## src/rtl/impl_monitor.sv

```systemverilog
// Synthesizable monitor for "ante |=> cons" resolved DELAY clocks after the attempt.
// Counts attempts, passes and failures; latches the cycle index of the first failure.
module impl_monitor #(
    parameter int DELAY = 1,
    parameter int CNT_W = 16
) (
    input  logic             clk,
    input  logic             rst_n,
    input  logic             en,
    input  logic             clr,
    input  logic             ante,
    input  logic             cons,
    output logic             pass,
    output logic             fail,
    output logic             fail_seen,
    output logic             pending,
    output logic [CNT_W-1:0] att_cnt,
    output logic [CNT_W-1:0] pass_cnt,
    output logic [CNT_W-1:0] fail_cnt,
    output logic [CNT_W-1:0] cyc_cnt,
    output logic [CNT_W-1:0] first_fail
);

    if (DELAY < 1 || DELAY > 8) begin : g_bad_delay
        $error("impl_monitor: DELAY=%0d outside legal range 1..8", DELAY);
    end

    localparam logic [CNT_W-1:0] CNT_MAX = '1;

    logic [DELAY-1:0] pipe_q, pipe_d;
    logic             pass_q, pass_d;
    logic             fail_q, fail_d;
    logic             fail_seen_q, fail_seen_d;
    logic [CNT_W-1:0] att_cnt_q, att_cnt_d;
    logic [CNT_W-1:0] pass_cnt_q, pass_cnt_d;
    logic [CNT_W-1:0] fail_cnt_q, fail_cnt_d;
    logic [CNT_W-1:0] cyc_cnt_q, cyc_cnt_d;
    logic [CNT_W-1:0] first_fail_q, first_fail_d;

    logic start;
    logic resolve;

    assign start   = en & ante;
    assign resolve = pipe_q[DELAY-1];

    always_comb begin
        pipe_d       = pipe_q << 1;
        pipe_d[0]    = start;
        pass_d       = 1'b0;
        fail_d       = 1'b0;
        fail_seen_d  = fail_seen_q;
        first_fail_d = first_fail_q;
        att_cnt_d    = att_cnt_q;
        pass_cnt_d   = pass_cnt_q;
        fail_cnt_d   = fail_cnt_q;
        cyc_cnt_d    = cyc_cnt_q + CNT_W'(1);

        if (start && att_cnt_q != CNT_MAX) begin
            att_cnt_d = att_cnt_q + CNT_W'(1);
        end

        if (resolve) begin
            if (cons) begin
                pass_d = 1'b1;
                if (pass_cnt_q != CNT_MAX) pass_cnt_d = pass_cnt_q + CNT_W'(1);
            end else begin
                fail_d      = 1'b1;
                fail_seen_d = 1'b1;
                if (fail_cnt_q != CNT_MAX) fail_cnt_d = fail_cnt_q + CNT_W'(1);
                // first_fail records the index held before this edge's increment
                if (!fail_seen_q) first_fail_d = cyc_cnt_q;
            end
        end

        // clr wins over everything at this edge except the free-running cycle index
        if (clr) begin
            pipe_d       = '0;
            pass_d       = 1'b0;
            fail_d       = 1'b0;
            fail_seen_d  = 1'b0;
            first_fail_d = '0;
            att_cnt_d    = '0;
            pass_cnt_d   = '0;
            fail_cnt_d   = '0;
        end
    end

    always_ff @(posedge clk or negedge rst_n) begin
        if (!rst_n) begin
            pipe_q       <= '0;
            pass_q       <= 1'b0;
            fail_q       <= 1'b0;
            fail_seen_q  <= 1'b0;
            first_fail_q <= '0;
            att_cnt_q    <= '0;
            pass_cnt_q   <= '0;
            fail_cnt_q   <= '0;
            cyc_cnt_q    <= '0;
        end else begin
            pipe_q       <= pipe_d;
            pass_q       <= pass_d;
            fail_q       <= fail_d;
            fail_seen_q  <= fail_seen_d;
            first_fail_q <= first_fail_d;
            att_cnt_q    <= att_cnt_d;
            pass_cnt_q   <= pass_cnt_d;
            fail_cnt_q   <= fail_cnt_d;
            cyc_cnt_q    <= cyc_cnt_d;
        end
    end

    assign pass       = pass_q;
    assign fail       = fail_q;
    assign fail_seen  = fail_seen_q;
    assign pending    = |pipe_q;
    assign att_cnt    = att_cnt_q;
    assign pass_cnt   = pass_cnt_q;
    assign fail_cnt   = fail_cnt_q;
    assign cyc_cnt    = cyc_cnt_q;
    assign first_fail = first_fail_q;

endmodule

```

## config.mk

```make
export PLATFORM = ihp-sg13g2
export DESIGN_NAME = impl_monitor
export DESIGN_NICKNAME = d
export VERILOG_FILES = /design/src/rtl/impl_monitor.sv
export SDC_FILE = /design/constraint.sdc
export NUM_CORES = 1
export LEC_CHECK = 0
export ABC_AREA = 1
export BUFFER_PORTS_ARGS = -buffer_cell sg13g2_buf_2
export CORE_MARGIN = 25
export CORE_UTILIZATION = 45
export CTS_BUF_LIST = sg13g2_buf_8
export CTS_CLUSTER_SIZE = 8
export DETAILED_ROUTE_END_ITERATION = 7
export PLACE_DENSITY = 0.71
export SLEW_MARGIN = 20
export SYNTH_ARGS = -nofsm -noshare
export SYNTH_HDL_FRONTEND = slang
export SYNTH_SLANG_ARGS = --single-unit
```

## constraint.sdc

```tcl
create_clock -name clk -period 1.65 [get_ports clk]
set_clock_uncertainty 0.1 [all_clocks]
set_input_delay 0.2475 -clock clk [delete_from_list [all_inputs] [get_ports clk]]
set_output_delay 0.2475 -clock clk [all_outputs]
set_load 0.03 [all_outputs]
```

==> impl_metrics.json, run 1 <==
{
  "clk_path_buf_depth": 2,
  "synth_area_leader_cell": "dfrbpq_1",
  "hold_viol_final": 0,
  "grt_max_degree": 17,
  "ys_ff_latch": 84,
  "synth.yosys.seq_area_share_pct": 50.9,
  "io_pins": 90,
  "outcome": "finished with violations",
  "post-route-period-util_pct": 100,
  "hold_class": "in2reg",
  "grt_remaining_overflow": 0,
  "cts-root-buf": "buf_8",
  "cp-start-kind": "register",
  "port_buffers": 89,
  "grt_usage_pct": 6.59,
  "antenna_found_initial": 0,
  "drt-total-wl_um": 16800,
  "first_iter_violations": 251,
  "worstPathArrival_ns": 1.66,
  "finalSetupTns_ns": -0.00430,
  "wl_metal3_um": 6870,
  "dpl.cell_count": 674,
  "antenna_cells": 0,
  "numCtsBuffers": 17,
  "synth_common_cells": "dfrbpq_1, inv_1, nand2_1",
  "avgSynthCellArea_um2": 15.1,
  "fp.dieH_um": 184,
  "place.gp.congestion": 0.503,
  "ant_nets": 0,
  "crit_type": "reg2reg",
  "place_ws_ns": -0.0630,
  "nets": 728,
  "ir_drop_mv": 7.15,
  "max_freq_mhz": 604,
  "viasPerCell": 5.42,
  "finalCriticalPeriod_ns": 1.65,
  "yosys_warnings": 1,
  "drv_fanout": 1,
  "wl_metal2_um": 9700,
  "top_layer_used": "Metal4",
  "holdBufCountCts": 0,
  "core_area_mm2": 0.0177,
  "area_growth_pct": 25.6,
  "path_max_fanout": 3,
  "pwr_density_cell_mw_per_mm2": 425,
  "synth_nets": 541,
  "wl_per_cell_um": 22.9,
  "synth.area.top_cells": "dfrbpq_1, nand2_2, nand3_1",
  "synth.most_common_cell": "dfrbpq_1",
  "fin_cells": 734,
  "synth_cells": 535,
  "setup_viol": 1,
  "dieArea_mm2": 0.0339,
  "cts_tree": "built",
  "routed-wl-metal4_um": 206,
  "clk_pin_slew_ns": 0.03,
  "cp_data_required_time_ns": 1.66,
  "chipWidth_um": 184,
  "p_leak_uw": 0.528,
  "grt_pass1_wl_um": 25900,
  "initial_core_util_pct": 45.8,
  "yosysTopAreaCellShare_pct": 50.9,
  "grt_setup_unrepaired": "yes",
  "final_max_slew_viol_count": 0,
  "clock_latency_ns": 0.23,
  "violations": "max-fanout violations, negative setup slack",
  "tap_cells": 0,
  "cts-htree-levels": 4,
  "grt_pass1_vias": 4017,
  "syn_area_mm2": 0.00809,
  "ys_types": 20,
  "drive_above_1_share_pct": 33.1,
  "dr.pass1.iters": 4,
  "post-route-drc-count": 0,
  "maxCapViolations": 0,
  "setup_ws_ns": -0.00430,
  "worstMarginPinSlew_ns": 0.426,
  "cts_sinks": 84,
  "rows": 35,
  "end_kind": "register",
  "num_vias": 3981,
  "dp_hpwl_um": 12800,
  "slew_headroom_pct": 83.0,
  "ys.flop_type": "dfrbpq_1"
}
metal layers:
metal	global-route usage [%]	vias up
Metal1	-	2150
Metal2	17.5	1779
Metal3	9.79	52
Metal4	0	0
Metal5	0	-
worst paths after layout:
kind	startpoint	end	slack, ns	cells after the start
setup reg to reg	att_cnt[0]$_DFFE_PN0P_	att_cnt[13]$_DFFE_PN0P_	-0.004	12
min in group asynchronous	rst_n	fail_cnt[6]$_DFFE_PN0P_	0.15	1
hold / removal	ante	pending$_DFF_PN0_	0.14	3
max in group asynchronous	rst_n	pass_cnt[2]$_DFFE_PN0P_	0.81	3
setup / recovery	att_cnt[0]$_DFFE_PN0P_	att_cnt[13]$_DFFE_PN0P_	-0.004	12
hold reg to reg	first_fail[10]$_DFFE_PN0P_	first_fail[10]$_DFFE_PN0P_	0.19	2
layout make-up:
cell class                 instances  area [µm²]
sequential                        84        4140
timing repair buffer             193        1760
fill                             975        7500
clock buffer                      17         401
multi-input combinational        356        3380
inverter                          70         390
clock inverter                    14        76.2
critical path: stages (launching register included):
cell,delay [ns]
dfrbpq_2,0.19
nand2_2,0.06
nor3_2,0.10
nand4_1,0.18
nor3_2,0.12
buf_2,0.12
nand3_1,0.13
nor3_2,0.15
nand3_1,0.16
nor2_1,0.09
nor2b_1,0.06
nand2_1,0.04
nand2_1,0.04
cell families (layout without fill, tap and decap cells):
logic type,after synthesis,count (layout),synth area share (%)
and+or+nand+nor,316,316,35.5
buffers and inverters,95,294,8.10
DFF,84,84,50.9
AOI/OAI and AO/OA,26,26,2.96
xor gates and xnor gates,14,14,2.51
layout by cell type (no fill, tap or decap):
cell type and count:
xor2_1 7, nand2b_1 6, nand3_1 60, dfrbpq_1 69, a21o_1 1, buf_2 100, xnor2_1 7, nand2_1 50
nor2b_2 3, nor2_2 2, inv_2 5, nand4_1 6, o21ai_1 22, buf_1 82, nor3_2 12, inv_1 79
dfrbpq_2 15, buf_8 28, nor2b_1 8, nor3_1 41, nand2_2 78, nor2_1 50, a21oi_1 3
flip-flops by register name (all words and copies together), names as in the netlist:
register / cells
pass_cnt: 16
pass: 1
first_fail: 16
fail: 1
att_cnt: 16
fail_seen: 1
cyc_cnt: 16
fail_cnt: 16
pending: 1
repair_timing:
action,CTS,global route
setup buffers,2,27
pin swaps,2,27
resized for setup,1,32
setup endpoints to repair,14,48
hold endpoints to repair,0,0
power by group:
group	internal, µW	switching (µW)
combinational	63.4	127
clock	776	570
sequential	2770	6.22
per-stage QoR:
| stage | power (µW) | utilization [%] | hold slack [ns] | area (µm²) |
|---|---|---|---|---|
| 2_1_floorplan | 2890 | - | 0.216 | 8120 |
| 3_3_place_gp | 2980 | 52.8 | 0.187 | 9330 |
| 3_5_place_dp | 2980 | 52.8 | 0.187 | 9330 |
| 4_1_cts | 4330 | 55.6 | 0.136 | 9820 |
| 5_1_grt | 4440 | 57.5 | 0.141 | 10200 |
| 6_report | 4310 | 57.5 | 0.142 | 10200 |
(Power assumes the default switching activity.)
==> run 2: changes to the inputs <==
ABC_AREA = 0   (was 1)
CORE_MARGIN = not set   (was 25)
CORE_UTILIZATION = 40   (was 45)
PLACE_DENSITY = 0.65   (was 0.71)
==> impl_metrics.json, run 2 <==
{
  "setup_viol": 0,
  "swShare_pct": 16.1,
  "ff2ff_path_depth": 5,
  "power.internal_uw": 3600,
  "worstMarginPinSlew_ns": 0.302,
  "antenna_found_initial": 0,
  "p_seq_share_pct": 65.3,
  "synth_common_cells": "dfrbpq_1, nand2_1, nand3_1",
  "synth_area_leader_cell": "dfrbpq_1",
  "io_pins": 90,
  "clock_latency_ns": 0.23,
  "cp-start-kind": "register",
  "cts_sinks": 84,
  "path_max_fanout": 8,
  "synth_nets": 459,
  "nets": 582,
  "post-route-period-util_pct": 78.8,
  "core_area_mm2": 0.0190,
  "hold_viol_final": 0,
  "grt_max_degree": 17,
  "synth_cells": 453,
  "yosysTopAreaCellShare_pct": 52.2,
  "slew_headroom_pct": 88.0,
  "viasPerCell": 6.06,
  "place.gp.congestion": 0.490,
  "avgSynthCellArea_um2": 17.4,
  "worstPathArrival_ns": 1.29,
  "rows": 36,
  "port_buffers": 89,
  "yosys_warnings": 1,
  "p_comb_share_pct": 3.6,
  "finalSetupTns_ns": 0,
  "grt_usage_pct": 7.03,
  "finalCriticalPeriod_ns": 1.30,
  "final_common_cell": "buf_2",
  "post-route-drc-count": 0,
  "area_growth_pct": 15.2,
  "clk_pin_slew_ns": 0.03,
  "grt_setup_unrepaired": "no",
  "postCtsSetupRepairBufs": 0,
  "cts-htree-levels": 4,
  "reg2reg_to": "fail_cnt[0]$_DFFE_PN0P_",
  "tap_cells": 0,
  "ir_drop_mv": 6.73,
  "syn_area_mm2": 0.00788,
  "clk_path_buf_depth": 2,
  "synth.yosys.seq_area_share_pct": 52.2,
  "fp.dieH_um": 175,
  "place_ws_ns": 0.277,
  "initial_core_util_pct": 41.5,
  "final_max_slew_viol_count": 0,
  "maxCapViolations": 0,
  "grt_pass1_vias": 3702,
  "drt-total-wl_um": 15500,
  "post-route-util_pct": 47.8,
  "setup_ws_ns": 0.351,
  "cts-root-buf": "buf_8",
  "r2r-start": "fail_cnt[5]$_DFFE_PN0P_",
  "num_vias": 3550,
  "grt_remaining_overflow": 0,
  "fill_cells": 1136,
  "final_cell_mix": "buf_2, dfrbpq_1, nand2_1, buf_1, nand3_1",
  "cp_data_required_time_ns": 1.64,
  "pwr_density_cell_mw_per_mm2": 473,
  "r2r_slack_ns": 0.35,
  "drive_above_1_share_pct": 19.8,
  "post_cts_resize_count": 0,
  "dp_hpwl_um": 12100,
  "ys_types": 32,
  "synth.most_common_cell": "dfrbpq_1",
  "ys.flop_type": "dfrbpq_1",
  "outcome": "finished with violations",
  "synth.area.top_cells": "dfrbpq_1, xnor2_1, nand2_1",
  "chipWidth_um": 175,
  "ys_ff_latch": 84,
  "drv_fanout": 1,
  "clockPowerShare_pct": 31.1,
  "hold_class": "in2async",
  "max_freq_mhz": 770,
  "holdBufCountCts": 0,
  "first_iter_violations": 137,
  "cts_tree": "built",
  "crit_type": "reg2reg",
  "antenna_cells": 0,
  "ant_nets": 0,
  "p_leak_uw": 0.660,
  "numCtsBuffers": 17,
  "dieArea_mm2": 0.0308,
  "switchingPower_uw": 689,
  "violations": "max-fanout violations",
  "end_kind": "register",
  "wl_per_cell_um": 26.4,
  "grt_pass1_wl_um": 24900,
  "dr.pass1.iters": 4
}
-- run 2: cell types whose count changed in the layout (fill, tap and decap cells not counted), moves of 17 or more --
cell     delta
nor2_1     -30
buf_1      -33
nand2_2    -77
nand3_1    -17
nor3_1     -25
a21oi_1    +24
xnor2_1    +23
inv_1      -51
-- run 2: cells by family after synthesis --
logic type / after synthesis / share of synthesized area [%]
AO/OA/AOI/OAI: 58 / 6.74
multiplexers: 6 / 1.38
buffers and inverters: 52 / 6.81
flip-flops: 84 / 52.2
AND/OR/NAND/NOR: 213 / 25.5
XOR/XNOR: 40 / 7.36
-- run 2: area by class of cell --
class	count	area, µm²	area share, %
Sequential cell	84	4120	45.3
Inverter	16	87.1	0.959
Timing Repair Buffer	140	1180	13.0
Multi-Input combinational cell	317	3230	35.6
Clock buffer	17	401	4.42
Clock inverter	12	65.3	0.719
-- run 2: stage by stage --
step	total power (µW)	hold slack (ns)	instance area (µm²)	instances
after global placement	2980	0.185	8610	557
final	4290	0.150	9080	586
after detailed placement	2990	0.190	8610	557
after CTS	4320	0.148	9080	586
after global routing	4420	0.147	9080	586
after floorplan	2910	0.245	7880	453
-- run 2: worst max-delay path: stages (launching register included) --
cell and delay [ns]:
dfrbpq_1 0.25, nand4_1 0.20, nor4_2 0.20, nand4_1 0.16, buf_1 0.19, o21ai_1 0.07
-- run 2: per-layer routing --
layer / GRT usage, % / routed length (µm) / up-vias
Metal1: - / - / 1893
Metal2: 18.5 / 8730 / 1628
Metal3: 10.5 / 6610 / 29
Metal4: 0 / 129 / 0
Metal5: 0 / 0 / -
-- run 2: worst max-delay path by stage --
stage / endpoint / start / slack, ns
finish: fail_cnt[0]$_DFFE_PN0P_ / fail_cnt[5]$_DFFE_PN0P_ / 0.35
global route: pass_cnt[8]$_DFFE_PN0P_ / pass_cnt[0]$_DFFE_PN0P_ / 0.21
CTS: fail_cnt[9]$_DFFE_PN0P_ / pending$_DFF_PN0_ / 0.33
detailed placement: fail_cnt[9]$_DFFE_PN0P_ / cons / 0.28
global placement: fail_cnt[9]$_DFFE_PN0P_ / cons / 0.30
floorplan: fail_cnt[14]$_DFFE_PN0P_ / fail_cnt[4]$_DFFE_PN0P_ / 0.37
-- run 2: power by group through the flow --
stage / logic [µW] / clock network (µW) / registers, µW
after floorplan: 62.0 / 0 / 2850
after global placement: 155 / 0 / 2830
after detailed placement: 157 / 0 / 2830
after CTS: 158 / 1360 / 2800
after global routing: 172 / 1440 / 2800
final: 155 / 1330 / 2800
==> run 3: changes to the inputs <==
clock period = 1.1 ns   (was 1.65 ns; I/O delays follow)
==> impl_metrics.json, run 3 (synthesized netlist as in run 2, its figures left out) <==
{
  "core_area_mm2": 0.0190,
  "ir_drop_mv": 10.5,
  "final_common_cell": "buf_2",
  "antenna_found_initial": 0,
  "dr.pass1.iters": 4,
  "setup_viol": 9,
  "tap_cells": 0,
  "slew_headroom_pct": 91.0,
  "num_vias": 3978,
  "final_cell_mix": "buf_2, buf_1, nand2_1, dfrbpq_1, nand3_1",
  "dp_hpwl_um": 13100,
  "antenna_cells": 0,
  "end_kind": "register",
  "p_leak_uw": 0.597,
  "multi_input_area_mm2": 0.00347,
  "cp_data_required_time_ns": 1.11,
  "outcome": "finished with violations",
  "clk_path_buf_depth": 2,
  "area_growth_pct": 31.3,
  "post-route-period-util_pct": 102,
  "clk_pin_slew_ns": 0.03,
  "nets": 679,
  "port_buffers": 89,
  "cts_sinks": 84,
  "maxCapViolations": 0,
  "pwr_density_cell_mw_per_mm2": 631,
  "cts-htree-levels": 4,
  "initial_core_util_pct": 41.5,
  "ant_nets": 0,
  "drv_fanout": 1,
  "place_ws_ns": -0.0537,
  "grt_max_degree": 17,
  "fp.dieH_um": 175,
  "worstMarginPinSlew_ns": 0.225,
  "final_max_slew_viol_count": 0,
  "grt_setup_unrepaired": "yes",
  "max_freq_mhz": 894,
  "drive_above_1_share_pct": 32.9,
  "hold_class": "in2async",
  "crit_type": "reg2reg",
  "cp-start-kind": "register",
  "cts-root-buf": "buf_8",
  "violations": "max-fanout violations, negative setup slack",
  "dieArea_mm2": 0.0308,
  "post-route-drc-count": 0,
  "drt-total-wl_um": 17000,
  "grt_pass1_wl_um": 27100,
  "wl_per_cell_um": 24.8,
  "chipWidth_um": 175,
  "grt_usage_pct": 7.56,
  "setup_ws_ns": -0.0188,
  "hold_viol_final": 0,
  "io_pins": 90,
  "path_max_fanout": 4,
  "numCtsBuffers": 17,
  "grt_pass1_vias": 4150,
  "viasPerCell": 5.80,
  "cts_tree": "built",
  "post-route-util_pct": 54.5,
  "worstPathArrival_ns": 1.13,
  "clock_latency_ns": 0.23,
  "place.gp.congestion": 0.511,
  "ff_latch_area_mm2": 0.00417,
  "first_iter_violations": 183,
  "finalCriticalPeriod_ns": 1.12,
  "fill_cells": 1077,
  "grt_remaining_overflow": 0,
  "rows": 36
}
run 3: layout make-up:
class / count / share of cell area, %
sequential: 84 / 40.3
multi-input combinational: 317 / 33.5
timing repair buffer: 237 / 20.7
clock buffer: 17 / 3.87
inverter: 16 / 0.841
clock inverter: 15 / 0.789
run 3: routing by layer:
metal	up-vias	GRT usage, %	routed length (µm)
Metal5	-	0	6
Metal3	81	11.5	7080
Metal4	2	0	327
Metal1	2081	-	-
Metal2	1814	19.6	9630
run 3: worst paths after layout:
check	startpoint	to	slack, ns	cells past startpoint
max	pass_cnt[6]$_DFFE_PN0P_	pass_cnt[14]$_DFFE_PN0P_	-0.02	5
min	rst_n	cyc_cnt[0]$_DFF_PN0_	0.07	1
max reg2reg	pass_cnt[6]$_DFFE_PN0P_	pass_cnt[14]$_DFFE_PN0P_	-0.02	5
min reg2reg	first_fail[7]$_DFFE_PN0P_	first_fail[7]$_DFFE_PN0P_	0.20	2
max in group asynchronous	rst_n	pass_cnt[12]$_DFFE_PN0P_	0.45	3
min in group clk	cons	pass$_DFF_PN0_	0.08	3
run 3: stage by stage:
stage               hold slack [ns]  power (µW)  cells  instance area (µm²)   TNS, ns
global placement              0.184        4530    639                 9520    -0.278
floorplan                     0.162        4380    453                 8040     -1.28
finish                       0.0688        6530    686                10400   -0.0840
CTS                          0.0617        6570    675                10100  -0.00236
global route                 0.0622        6740    686                10400     -2.37
detailed placement            0.191        4540    639                 9520    -0.361
run 3: power by group:
| part | total (µW) | switching, µW | internal (µW) |
|---|---|---|---|
| clock | 2020 | 848 | 1170 |
| sequential | 4200 | 20.9 | 4180 |
| combinational | 312 | 194 | 118 |
| total | 6530 | 1060 | 5470 |
run 3: repair_timing:
item | CTS | global route
pin swaps | 7 | 22
setup buffers | 4 | 11
resized for setup | 14 | 26
hold buffers | 0 | 0
gates cloned | 0 | 0
endpoints found under the setup margin | 30 | 62
run 3: worst max-delay path, stage by stage (launching register included):
cell and delay, ns:
dfrbpq_2 0.19, nand4_1 0.13, buf_2 0.13, nor4_2 0.21, nand2_1 0.10, mux2_1 0.14
